<file path="config.mk">
export PLATFORM = ihp-sg13g2
export DESIGN_NAME = mem_port_arbiter
export DESIGN_NICKNAME = d
export VERILOG_FILES = /design/src/rtl/mem_port_arbiter.sv
export SDC_FILE = /design/constraint.sdc
export NUM_CORES = 1
export LEC_CHECK = 0
export ABC_AREA = 0
export BUFFER_PORTS_ARGS = -buffer_cell sg13g2_buf_2
export CORE_MARGIN = 20
export CORE_UTILIZATION = 44
export DETAILED_ROUTE_END_ITERATION = 10
export MAX_ROUTING_LAYER = Metal4
export PLACE_DENSITY = 0.89
export RECOVER_POWER = 25
export SLEW_MARGIN = 20
export SYNTH_ARGS = -nofsm -noshare
export SYNTH_HDL_FRONTEND = slang
export SYNTH_SLANG_ARGS = --single-unit
</file>
<file path="constraint.sdc">
create_clock -name clk -period 0.9 [get_ports clk]
set_input_delay 0.18 -clock clk [delete_from_list [all_inputs] [get_ports clk]]
set_output_delay 0.18 -clock clk [all_outputs]
set_load 0.02 [all_outputs]
</file>
<file path="src/rtl/mem_port_arbiter.sv">
// mem_port_arbiter: shares one single-port unified memory between the
// instruction-fetch port (read-only) and the MEM-stage data port (lw/sw).
// Data requests win ties (older instruction); a pending fetch is guaranteed
// a grant after MAX_D_BURST consecutive data grants.
// Optional build macro: PERF_CNT_EN adds perf_if_wait / perf_d_wait stall
// cycle counters.
module mem_port_arbiter #(
    parameter int AW          = 32,
    parameter int DW          = 32,
    parameter int MAX_D_BURST = 4
) (
    input  logic          clk,
    input  logic          rst_n,
    // fetch port
    input  logic          if_req,
    input  logic [AW-1:0] if_addr,
    output logic          if_ack,
    output logic [DW-1:0] if_rdata,
    output logic          if_stall,
    // data port
    input  logic          d_req,
    input  logic          d_we,
    input  logic [AW-1:0] d_addr,
    input  logic [DW-1:0] d_wdata,
    output logic          d_ack,
    output logic [DW-1:0] d_rdata,
    output logic          d_stall,
    // memory side
    output logic          m_req,
    output logic          m_we,
    output logic [AW-1:0] m_addr,
    output logic [DW-1:0] m_wdata,
    input  logic          m_ack,
    input  logic [DW-1:0] m_rdata
`ifdef PERF_CNT_EN
    ,
    output logic [31:0]   perf_if_wait,
    output logic [31:0]   perf_d_wait
`endif
);

    localparam int SW = $clog2(MAX_D_BURST + 1);
    localparam logic [SW-1:0] STREAK_MAX = SW'(MAX_D_BURST);

    typedef enum logic [1:0] {
        IDLE   = 2'd0,
        GNT_IF = 2'd1,
        GNT_D  = 2'd2,
        DONE   = 2'd3
    } state_t;

    state_t        state;
    logic [SW-1:0] streak;
    logic          fetch_starved;
    logic          d_win;

    // A fetch that has waited through a full data burst blocks further data grants.
    assign fetch_starved = if_req && (streak == STREAK_MAX);
    assign d_win         = d_req && !fetch_starved;

    // Stalls are combinational so the pipeline registers release in the ack cycle.
    assign if_stall = if_req && !if_ack;
    assign d_stall  = d_req && !d_ack;

    // Arbitration FSM with registered memory-side and requester-side outputs.
    always_ff @(posedge clk or negedge rst_n) begin
        if (!rst_n) begin
            state    <= IDLE;
            streak   <= '0;
            m_req    <= 1'b0;
            m_we     <= 1'b0;
            m_addr   <= '0;
            m_wdata  <= '0;
            if_ack   <= 1'b0;
            d_ack    <= 1'b0;
            if_rdata <= '0;
            d_rdata  <= '0;
        end else begin
            // NOTE: non-blocking assignments so every register in this block
            // sees the pre-edge values of the others, independent of order.
            case (state)
                IDLE: begin
                    if (d_win) begin
                        m_req   <= 1'b1;
                        m_we    <= d_we;
                        m_addr  <= d_addr;
                        m_wdata <= d_wdata;
                        if (streak != STREAK_MAX) begin
                            streak <= streak + 1'b1;
                        end
                        state   <= GNT_D;
                    end else if (if_req) begin
                        m_req  <= 1'b1;
                        m_we   <= 1'b0;
                        m_addr <= if_addr;
                        streak <= '0;
                        state  <= GNT_IF;
                    end
                end
                GNT_IF: begin
                    if (m_ack) begin
                        m_req    <= 1'b0;
                        if_rdata <= m_rdata;
                        if_ack   <= 1'b1;
                        state    <= DONE;
                    end
                end
                GNT_D: begin
                    if (m_ack) begin
                        m_req <= 1'b0;
                        // stores leave the last load result untouched
                        if (!m_we) begin
                            d_rdata <= m_rdata;
                        end
                        d_ack <= 1'b1;
                        state <= DONE;
                    end
                end
                DONE: begin
                    // requests are deliberately not sampled here, so a requester
                    // dropping req in its ack cycle is never re-granted
                    if_ack <= 1'b0;
                    d_ack  <= 1'b0;
                    state  <= IDLE;
                end
                default: state <= IDLE;
            endcase
        end
    end

`ifdef PERF_CNT_EN
    // Free-running stall-cycle counters; wrap naturally at 2^32.
    always_ff @(posedge clk or negedge rst_n) begin
        if (!rst_n) begin
            perf_if_wait <= '0;
            perf_d_wait  <= '0;
        end else begin
            if (if_stall) perf_if_wait <= perf_if_wait + 32'd1;
            if (d_stall)  perf_d_wait  <= perf_d_wait + 32'd1;
        end
    end
`endif

endmodule
</file>
==> results of run 1 <==
[worst register-to-register path, stage delays in order, from the launching register on]
cell and delay (ns):
dfrbpq_1 0.17, nor2b_2 0.10, a21oi_2 0.09, buf_4 0.14, buf_4 0.14, a21oi_1 0.10
a22oi_1 0.12
[report_power, final]
part	switching [mW]	internal, mW	total [mW]
clock network	2.36	5.29	7.65
registers	1.32	12.4	13.7
logic	4.95	5.58	10.5
total	8.64	23.3	31.9
[final timing paths]
kind	start	slack, ns	to	cells after the start
setup / recovery	streak[2]	-0.11	m_addr[6]	6
hold / removal	if_addr[21]	0.01	m_addr[21]	3
setup reg to reg	streak[2]	-0.11	m_addr[6]	6
hold reg to reg	m_addr[19]	0.30	m_addr[19]	2
max in group asynchronous	rst_n	0.14	m_wdata[7]	4
min in group asynchronous	rst_n	0.28	streak[2]	2
[flip-flops by register name, indices dropped and copies added (netlist names)]
name,cells
d_rdata,32
state,2
if_rdata,32
m_addr,32
m_wdata,32
d_ack,1
streak,3
m_we,1
if_ack,1
m_req,1
[through the flow]
step | cells | hold slack, ns | setup slack (ns) | instance area (um2) | TNS, ns
2_1_floorplan | 432 | 0.277 | -0.0199 | 10300 | -0.597
3_3_place_gp | 766 | 0.284 | -0.117 | 13500 | -5.75
3_5_place_dp | 766 | 0.289 | -0.153 | 13500 | -6.93
4_1_cts | 890 | 0.000154 | -0.0406 | 16400 | -0.992
5_1_grt | 900 | -0.0260 | -0.162 | 17100 | -8.49
6_report | 900 | 0.0116 | -0.108 | 17100 | -1.64
[what timing repair did]
item,in CTS,in global routing
setup endpoints to repair,114,140
endpoints found under the hold margin,57,6
resized for setup,37,81
hold buffers,55,6
gates cloned,0,0
setup buffers,11,7
pin swaps,10,23
[cell families after synthesis]
logic type	synth area share [%]
buf+inv	5.61
flops	65.3
simple gates	4.52
mux	16.9
compound gates	7.49
xor+xnor	0.141
[metal layers]
metal / up-vias / track usage [%] / wire [um]
Metal1: 2541 / - / -
Metal2: 2555 / 27.9 / 18400
Metal3: 176 / 15.2 / 13000
Metal4: 0 / 0.641 / 1560
Metal5: - / - / 0
[Yosys cell counts]
master and instances:
a21oi_2 1, nand2b_1 1, inv_1 35, buf_8 5, nand3_1 4, nor2b_2 1
mux2_1 96, nor2b_1 3, nand4_1 1, o21ai_1 5, buf_2 12, or2_1 1
a22oi_1 33, nand2_1 37, nand2_2 1, nand3b_1 2, a21oi_1 36, buf_4 10
nor2_2 1, xor2_1 1, a21o_1 2, nor2_1 4, buf_1 2, or4_1 1
dfrbpq_1 137
[cell type report]
class / count / area, um2
Fill cell: 767 / 5390
Sequential cell: 137 / 6730
Clock buffer: 49 / 1500
Inverter: 35 / 192
Timing Repair Buffer: 439 / 5480
Multi-Input combinational cell: 231 / 3160
Clock inverter: 9 / 49.0
==> metrics.yaml, run 1 <==
firstDrtPassIters: 4
synth-seq-area-share_pct: 65.3
grt_max_degree: 17
synth_area_leader_cell: "dfrbpq_1"
fin_crit_ns: 1.01
rsz0062_at_grt: "yes"
postLayoutSetupSlackWorst_ns: -0.108
slew_headroom_pct: 90.2
gp_congestion: 0.761
synth_top_area_share_pct: 65.3
power.total_mw: 31.9
die_x_um: 193
leakagePower_nw: 556
dp_hpwl_um: 20800
num_vias: 5272
slew_viol_final: 0
fin_nets: 1027
min_path_type: "in2reg"
grt_usage_pct: 14.6
drv_cap: 0
grt_pass1_wl_um: 43100
netlist_top_cells_area: "dfrbpq_1 65%, mux2_1 17%, a22oi_1 3.5%"
pin_count: 268
viasPerCell: 5.86
syn_area_mm2: 0.0103
drv_fanout: 1
start_util_pct: 45.7
status: "complete, but fails checks"
path_buf_inv: 2
fin_skew_ns: 0.0126
cp.arrival_ns: 1.22
ir_drop_uv: 11000
wire_per_inst_um: 36.6
tightest_slew_ns: 0.246
layout_commonest_cell: "buf_2"
worst_setup_path_start_kind: "flop"
cts_tree: "done"
drive_gt1_share_pct: 47.1
crit_family: "compound AO/OA/AOI/OAI gates"
dieHeight_um: 193
cpMostUsedCell: "buf_4"
syn_nets: 566
fin_util_pct: 76.0
drtIter0Drc: 406
ys_ff_latch: 137
clock_path_buffers: 3
antenna_found_initial: 0
cts_sinks: 137
violations: "fanout limit, setup timing"
netlist_instances: 432
clock_latency_ns: 0.37
rows: 39
grt_pass1_vias: 5358
end_kind: "flop"
syn_area_per_cell_um2: 23.8
portBuffers: 267
n_antenna_cell: 0
cpMaxStageDelayCell: "dfrbpq_1"
hold_viol_final: 0
syn_to_final_growth_pct: 66.4
cts_htree_levels: 5
path_cells: "nor2b_2 > a21oi_2 > buf_4 > buf_4 > a21oi_1 > a22oi_1"
clkTransAtPathRegs_ns: 0.02
tapCellCount: 0
cp_max_fo: 8
layout_common_cells: "262 x buf_2, 128 x dfrbpq_1, 96 x mux2_1, 74 x buf_8, 61 x dlygate4sd3_1"
required_ns: 1.12
p_per_area_mw_per_mm2: 1870
yosysWarnings: 1
cts_buffers: 49
setup_violations: 76
wl_um: 32900
design.core.area_mm2: 0.0225
cpPeakStageDelay_ns: 0.17
final_antenna_net_count: 0
grt-ovfl-total: 0
synth_cell_types: 25
post-route-period-util_pct: 112
crit_type: "reg2reg"
route.detailed.drc: 0
die_area_mm2: 0.0372
root_buffer: "buf_8"
maxClockFrequency_ghz: 0.992
(Power assumes the default switching activity.)
==> run 2, diff against run 1 <==
--- a/config.mk
+++ b/config.mk
@@ -8,10 +8,10 @@
 export ABC_AREA = 0
 export BUFFER_PORTS_ARGS = -buffer_cell sg13g2_buf_2
 export CORE_MARGIN = 20
-export CORE_UTILIZATION = 44
+export CORE_UTILIZATION = 45
 export DETAILED_ROUTE_END_ITERATION = 10
 export MAX_ROUTING_LAYER = Metal4
-export PLACE_DENSITY = 0.89
+export PLACE_DENSITY = 0.88
 export RECOVER_POWER = 25
 export SLEW_MARGIN = 20
 export SYNTH_ARGS = -nofsm -noshare
==> constraint.sdc (replaced) <==
create_clock -name clk -period 1.2 [get_ports clk]
set_input_delay 0.24 -clock clk [delete_from_list [all_inputs] [get_ports clk]]
set_output_delay 0.24 -clock clk [all_outputs]
set_load 0.02 [all_outputs]
==> metrics.yaml, run 2 (synthesized netlist as in run 1, its figures left out) <==
status: "complete, but fails checks"
violations: "fanout limit"
r2r-start: "state[0]"
final_antenna_net_count: 0  # unchanged
hold_depth: 3  # unchanged
root_buffer: "buf_8"
rows: 39  # unchanged
crit_type: "reg2reg"
ctsHoldBuffers: 0  # -100%
ir_drop_uv: 16700  # +51%
tapCellCount: 0  # unchanged
n_antenna_cell: 0  # unchanged
die_area_mm2: 0.0365  # -1.8%
tightest_slew_ns: 0.257  # +0.0108 ns
layout_common_cells: "277 x buf_2, 137 x dfrbpq_1, 96 x mux2_1, 48 x buf_1, 44 x inv_1"
slew_headroom_pct: 89.8  # -0.43 points
min_path_type: "in2reg"
fin_util_pct: 65.6  # -10 points
grt_pass1_wl_um: 37000  # -14%
p_per_area_mw_per_mm2: 1500  # -20%
cts_sinks: 137  # unchanged
post-route-period-util_pct: 88.3  # -24 points
dieHeight_um: 191  # -0.89%
pin_count: 268  # unchanged
viasPerCell: 5.46  # -6.8%
dp_hpwl_um: 20100  # -3.3%
fin_skew_ns: 0.00906  # -0.00355 ns
drtIter0Drc: 180  # -56%
setup_violations: 0  # -100%
cts_buffers: 49  # unchanged
wl_um: 25600  # -22%
cp.arrival_ns: 1.29  # +0.07 ns
slew_viol_final: 0  # unchanged
grt_pass1_vias: 4855  # -9.4%
required_ns: 1.43  # +0.31 ns
worst_setup_path_start_kind: "flop"
die_x_um: 191  # -0.89%
firstDrtPassIters: 4  # unchanged
gp_congestion: 0.762  # about the same
cts_tree: "done"
end_kind: "flop"
hold_viol_final: 0  # unchanged
rr_worst_depth: 6  # unchanged
cp_max_fo: 8  # unchanged
grt_util_metal3_pct: 14.5  # -0.63 points
setup_tns_ns: 0  # +1.64 ns
worstReg2RegEnd: "m_addr[22]"
num_vias: 4368  # -17%
drv_fanout: 1  # unchanged
fin_crit_ns: 1.06  # +0.0518 ns
drive_gt1_share_pct: 43.0  # -4.1 points
design.core.area_mm2: 0.0222  # -1.3%
syn_to_final_growth_pct: 41.8
use_metal4_pct: 0  # -0.64 points
cts_resized: 0  # -100%
leakagePower_nw: 625  # +12%
clkTransAtPathRegs_ns: 0.02  # about the same
postCtsSetupBuffers: 0  # -11
wire_per_inst_um: 32.0  # -12%
grt-ovfl-total: 0  # unchanged
cts_htree_levels: 5  # unchanged
maxClockFrequency_ghz: 0.944  # -4.9%
layout_commonest_cell: "buf_2"
metal2_usage_pct: 23.0  # -4.8 points
portBuffers: 267  # unchanged
start_util_pct: 46.3  # +0.58 points
grt_usage_pct: 12.7  # -1.9 points
clock_latency_ns: 0.36  # about the same
antenna_found_initial: 0  # unchanged
route.detailed.drc: 0  # unchanged
drv_cap: 0  # unchanged
top_usage_layer: "Metal2"
hold_end: "m_we"
reg2reg_slack_ns: 0.14  # +0.25 ns
rsz0062_at_grt: "no"
min_from: "d_we"
grt_max_degree: 17  # unchanged
clock_path_buffers: 3  # unchanged
fin_nets: 927  # -9.7%
-- run 2: cell types whose count changed in the layout (fill, tap and decap cells not counted), moves of 2 or more --
cell           previous run  this run
a21oi_1                  16        36
a21oi_2                  21         1
buf_1                    53        48
buf_16                   30        16
buf_2                   262       277
buf_8                    74        40
dfrbpq_1                128       137
dfrbpq_2                  9         0
dlygate4sd3_1            61         0
nand2_1                  24        37
nand2_2                  14         1
nor2b_1                   1         3
nor2b_2                   3         1
-- run 2: through the flow --
| stage | hold slack [ns] | total power [mW] | cells | worst slack, ns | instance area, um2 |
|---|---|---|---|---|---|
| after floorplan | 0.296 | 13.5 | 432 | 0.216 | 10300 |
| after global placement | 0.284 | 16.0 | 742 | 0.0818 | 13100 |
| after detailed placement | 0.288 | 16.2 | 742 | 0.0577 | 13100 |
| after CTS | 0.0349 | 22.0 | 800 | 0.140 | 14700 |
| after global routing | 0.0267 | 22.7 | 800 | 0.0597 | 14600 |
| final | 0.0522 | 21.8 | 800 | 0.140 | 14600 |
-- run 2: how the worst max path moves through the flow --
stage,startpoint,endpoint,slack (ns),cells past startpoint
6_report,state[0],m_addr[22],0.14,6
5_1_grt,state[0],m_addr[22],0.06,6
2_1_floorplan,if_req,m_wdata[10],0.22,6
4_1_cts,state[0],m_addr[22],0.14,6
3_5_place_dp,if_req,m_addr[31],0.06,6
3_3_place_gp,if_req,m_wdata[16],0.08,7
-- run 2: power breakdown --
part | total (mW) | switching, mW | internal [mW]
clock | 5.61 | 1.65 | 3.97
combinational | 6.12 | 3.21 | 2.91
sequential | 10.1 | 0.809 | 9.28
-- run 2: per-layer routing --
layer | vias to the layer above | routed length, um
Metal5 | - | 0
Metal2 | 1996 | 14300
Metal1 | 2337 | -
Metal3 | 35 | 11200
Metal4 | 0 | 143
-- run 2: area by class of cell --
cell class	count	area (um2)
fillers	970	7640
clock inverters	9	49.0
clock buffers	49	1500
flip-flops and latches	137	6710
multi-input cells	231	2990
inverters	35	191
repair buffers	339	3130
-- run 2: critical path, stage by stage (launching register included) --
cell and delay [ns]:
dfrbpq_1 0.20, nor2_2 0.14, nand2b_1 0.17, buf_4 0.15, buf_8 0.09, a21oi_1 0.09, a22oi_1 0.08
==> run 3, diff against run 2 <==
--- a/config.mk
+++ b/config.mk
@@ -11,7 +11,7 @@
 export CORE_UTILIZATION = 45
 export DETAILED_ROUTE_END_ITERATION = 10
 export MAX_ROUTING_LAYER = Metal4
-export PLACE_DENSITY = 0.88
+export PLACE_DENSITY = 0.83
 export RECOVER_POWER = 25
 export SLEW_MARGIN = 20
 export SYNTH_ARGS = -nofsm -noshare
==> metrics.yaml, run 3 (synthesized netlist as in run 1, its figures left out) <==
rsz0062_at_grt: "no"
cp_max_fo: 8  # unchanged
ir_drop_uv: 12300  # -26%
wirelength_metal2_um: 14200  # -0.64%
worst_setup_path_start_kind: "flop"
cts_htree_levels: 5  # unchanged
n_antenna_cell: 0  # unchanged
final_cells: 802  # +0.25%
dieHeight_um: 191  # unchanged
pwr-share-seq_pct: 46.4  # +0.2 points
post-route-period-util_pct: 90.8  # +2.5 points
hold_viol_final: 0  # unchanged
wl_um: 25900  # +0.98%
wl_metal4_um: 582  # +310%
grt_pass1_vias: 5078  # +4.6%
cpMaxStageDelayCell: "dfrbpq_1"
path_cells: "nor2_2 > nand2b_1 > buf_8 > buf_2 > buf_1 > a21oi_1 > a22oi_1"
setup_violations: 0  # unchanged
root_buffer: "buf_8"
final_antenna_net_count: 0  # unchanged
status: "complete, but fails checks"
metal3_length_um: 11100  # -0.88%
design.core.area_mm2: 0.0222  # unchanged
p_int_mw: 16.1  # -0.17%
fin_skew_ns: 0.00790  # -0.00116 ns
slew_viol_final: 0  # unchanged
p_comb_share_pct: 28.0  # about the same
crit_type: "reg2reg"
power.total_mw: 21.8  # -0.12%
tapCellCount: 0  # unchanged
gp_congestion: 0.756  # -0.76%
firstDrtPassIters: 4  # unchanged
drv_fanout: 1  # unchanged
fin_crit_ns: 1.09  # +0.0306 ns
pin_count: 268  # unchanged
cts_sinks: 137  # unchanged
num_vias: 4604  # +5.4%
violations: "fanout limit"
placedCellCount: 740  # -0.27%
syn_to_final_growth_pct: 41.7  # about the same
setup_tns_ns: 0  # unchanged
cp.arrival_ns: 1.31  # +0.02 ns
die_area_mm2: 0.0365  # unchanged
min_path_type: "in2reg"
viasPerCell: 5.74  # +5.1%
grt_usage_pct: 13.0  # +0.27 points
maxClockFrequency_ghz: 0.917  # -2.8%
grt_pass1_wl_um: 38400  # +3.9%
leakagePower_nw: 621  # -0.71%
fin_nets: 929  # +0.22%
layout_commonest_cell: "buf_2"
clkTransAtPathRegs_ns: 0.02  # about the same
clock_latency_ns: 0.36  # about the same
cpPeakStageDelay_ns: 0.22  # +0.02 ns
dp_slack_ns: 0.0209  # -0.0368 ns
drv_cap: 0  # unchanged
wire_per_inst_um: 32.3  # +0.72%
cts_tree: "done"
tightest_slew_ns: 0.246  # -0.0108 ns
swShare_pct: 26.0  # +0.038 points
end_kind: "flop"
clockPowerShare_pct: 25.6  # about the same
postLayoutSetupSlackWorst_ns: 0.110  # -0.0306 ns
whs_ns: 0.0543  # +0.00208 ns
cts_buffers: 49  # unchanged
p_per_area_mw_per_mm2: 1500  # about the same
layout_common_cells: "277 x buf_2, 136 x dfrbpq_1, 96 x mux2_1, 53 x buf_1, 44 x inv_1"
place_area_mm2: 0.0130  # -0.71%
dp_hpwl_um: 20600  # +2.6%
portBuffers: 267  # unchanged
rows: 39  # unchanged
final_cell_area_mm2: 0.0146  # about the same
antenna_found_initial: 0  # unchanged
drive_gt1_share_pct: 42.6  # -0.36 points
required_ns: 1.42  # about the same
grt-ovfl-total: 0  # unchanged
grt_max_degree: 17  # unchanged
die_x_um: 191  # unchanged
route.detailed.drc: 0  # unchanged
p_sw_mw: 5.67  # about the same
slew_headroom_pct: 90.2  # +0.43 points
clock_path_buffers: 3  # unchanged
fin_util_pct: 65.6  # about the same
drtIter0Drc: 181  # +0.56%
start_util_pct: 46.3  # unchanged
-- run 3: cell types whose count changed in the layout (fill, tap and decap cells not counted), sizes merged --
cell	change
buf	+2
-- run 3: final timing paths --
path,from,to,slack [ns],depth (start not counted)
setup / recovery,state[1],m_addr[31],0.11,7
hold / removal,if_addr[8],m_addr[8],0.05,3
setup reg to reg,state[1],m_addr[31],0.11,7
hold reg to reg,m_addr[24],m_addr[24],0.30,2
max in group asynchronous,rst_n,m_addr[11],0.44,3
min in group asynchronous,rst_n,d_rdata[28],0.24,1
-- run 3: layout make-up --
cell class	instances	area [um2]
fill	1002	7650
sequential	137	6710
timing repair buffer	341	3120
multi-input combinational	231	2990
clock buffer	49	1500
inverter	35	191
clock inverter	9	49.0
-- run 3: worst max-delay path, delay by kind of cell, from the launching register on --
kind / cells / cell delay (ns)
AOI/OAI and AO/OA: 2 / 0.17
and+or+nand+nor: 2 / 0.25
buffers and inverters: 3 / 0.31
DFF: 1 / 0.22
-- run 3: power by group through the flow --
stage / combinational, mW / clock (mW) / sequential, mW
2_1_floorplan: 2.33 / 0 / 11.2
6_report: 6.09 / 5.58 / 10.1
3_3_place_gp: 5.95 / 0 / 10.1
3_5_place_dp: 6.10 / 0 / 10.1
5_1_grt: 6.54 / 5.88 / 10.3
4_1_cts: 6.14 / 5.66 / 10.1
-- run 3: repair_timing --
action	4_1_cts	5_1_grt
endpoints found under the setup margin	0	6
gates resized for setup	0	1
setup buffers	0	4
hold buffers	0	0
-- run 3: layer usage --
| layer | share of wire (%) | vias up | global-route usage [%] |
|---|---|---|---|
| Metal1 | - | 2340 | - |
| Metal2 | 55 | 2169 | 24.1 |
| Metal3 | 43 | 95 | 14.4 |
| Metal4 | 2.2 | 0 | 0 |
| Metal5 | 0 | - | - |
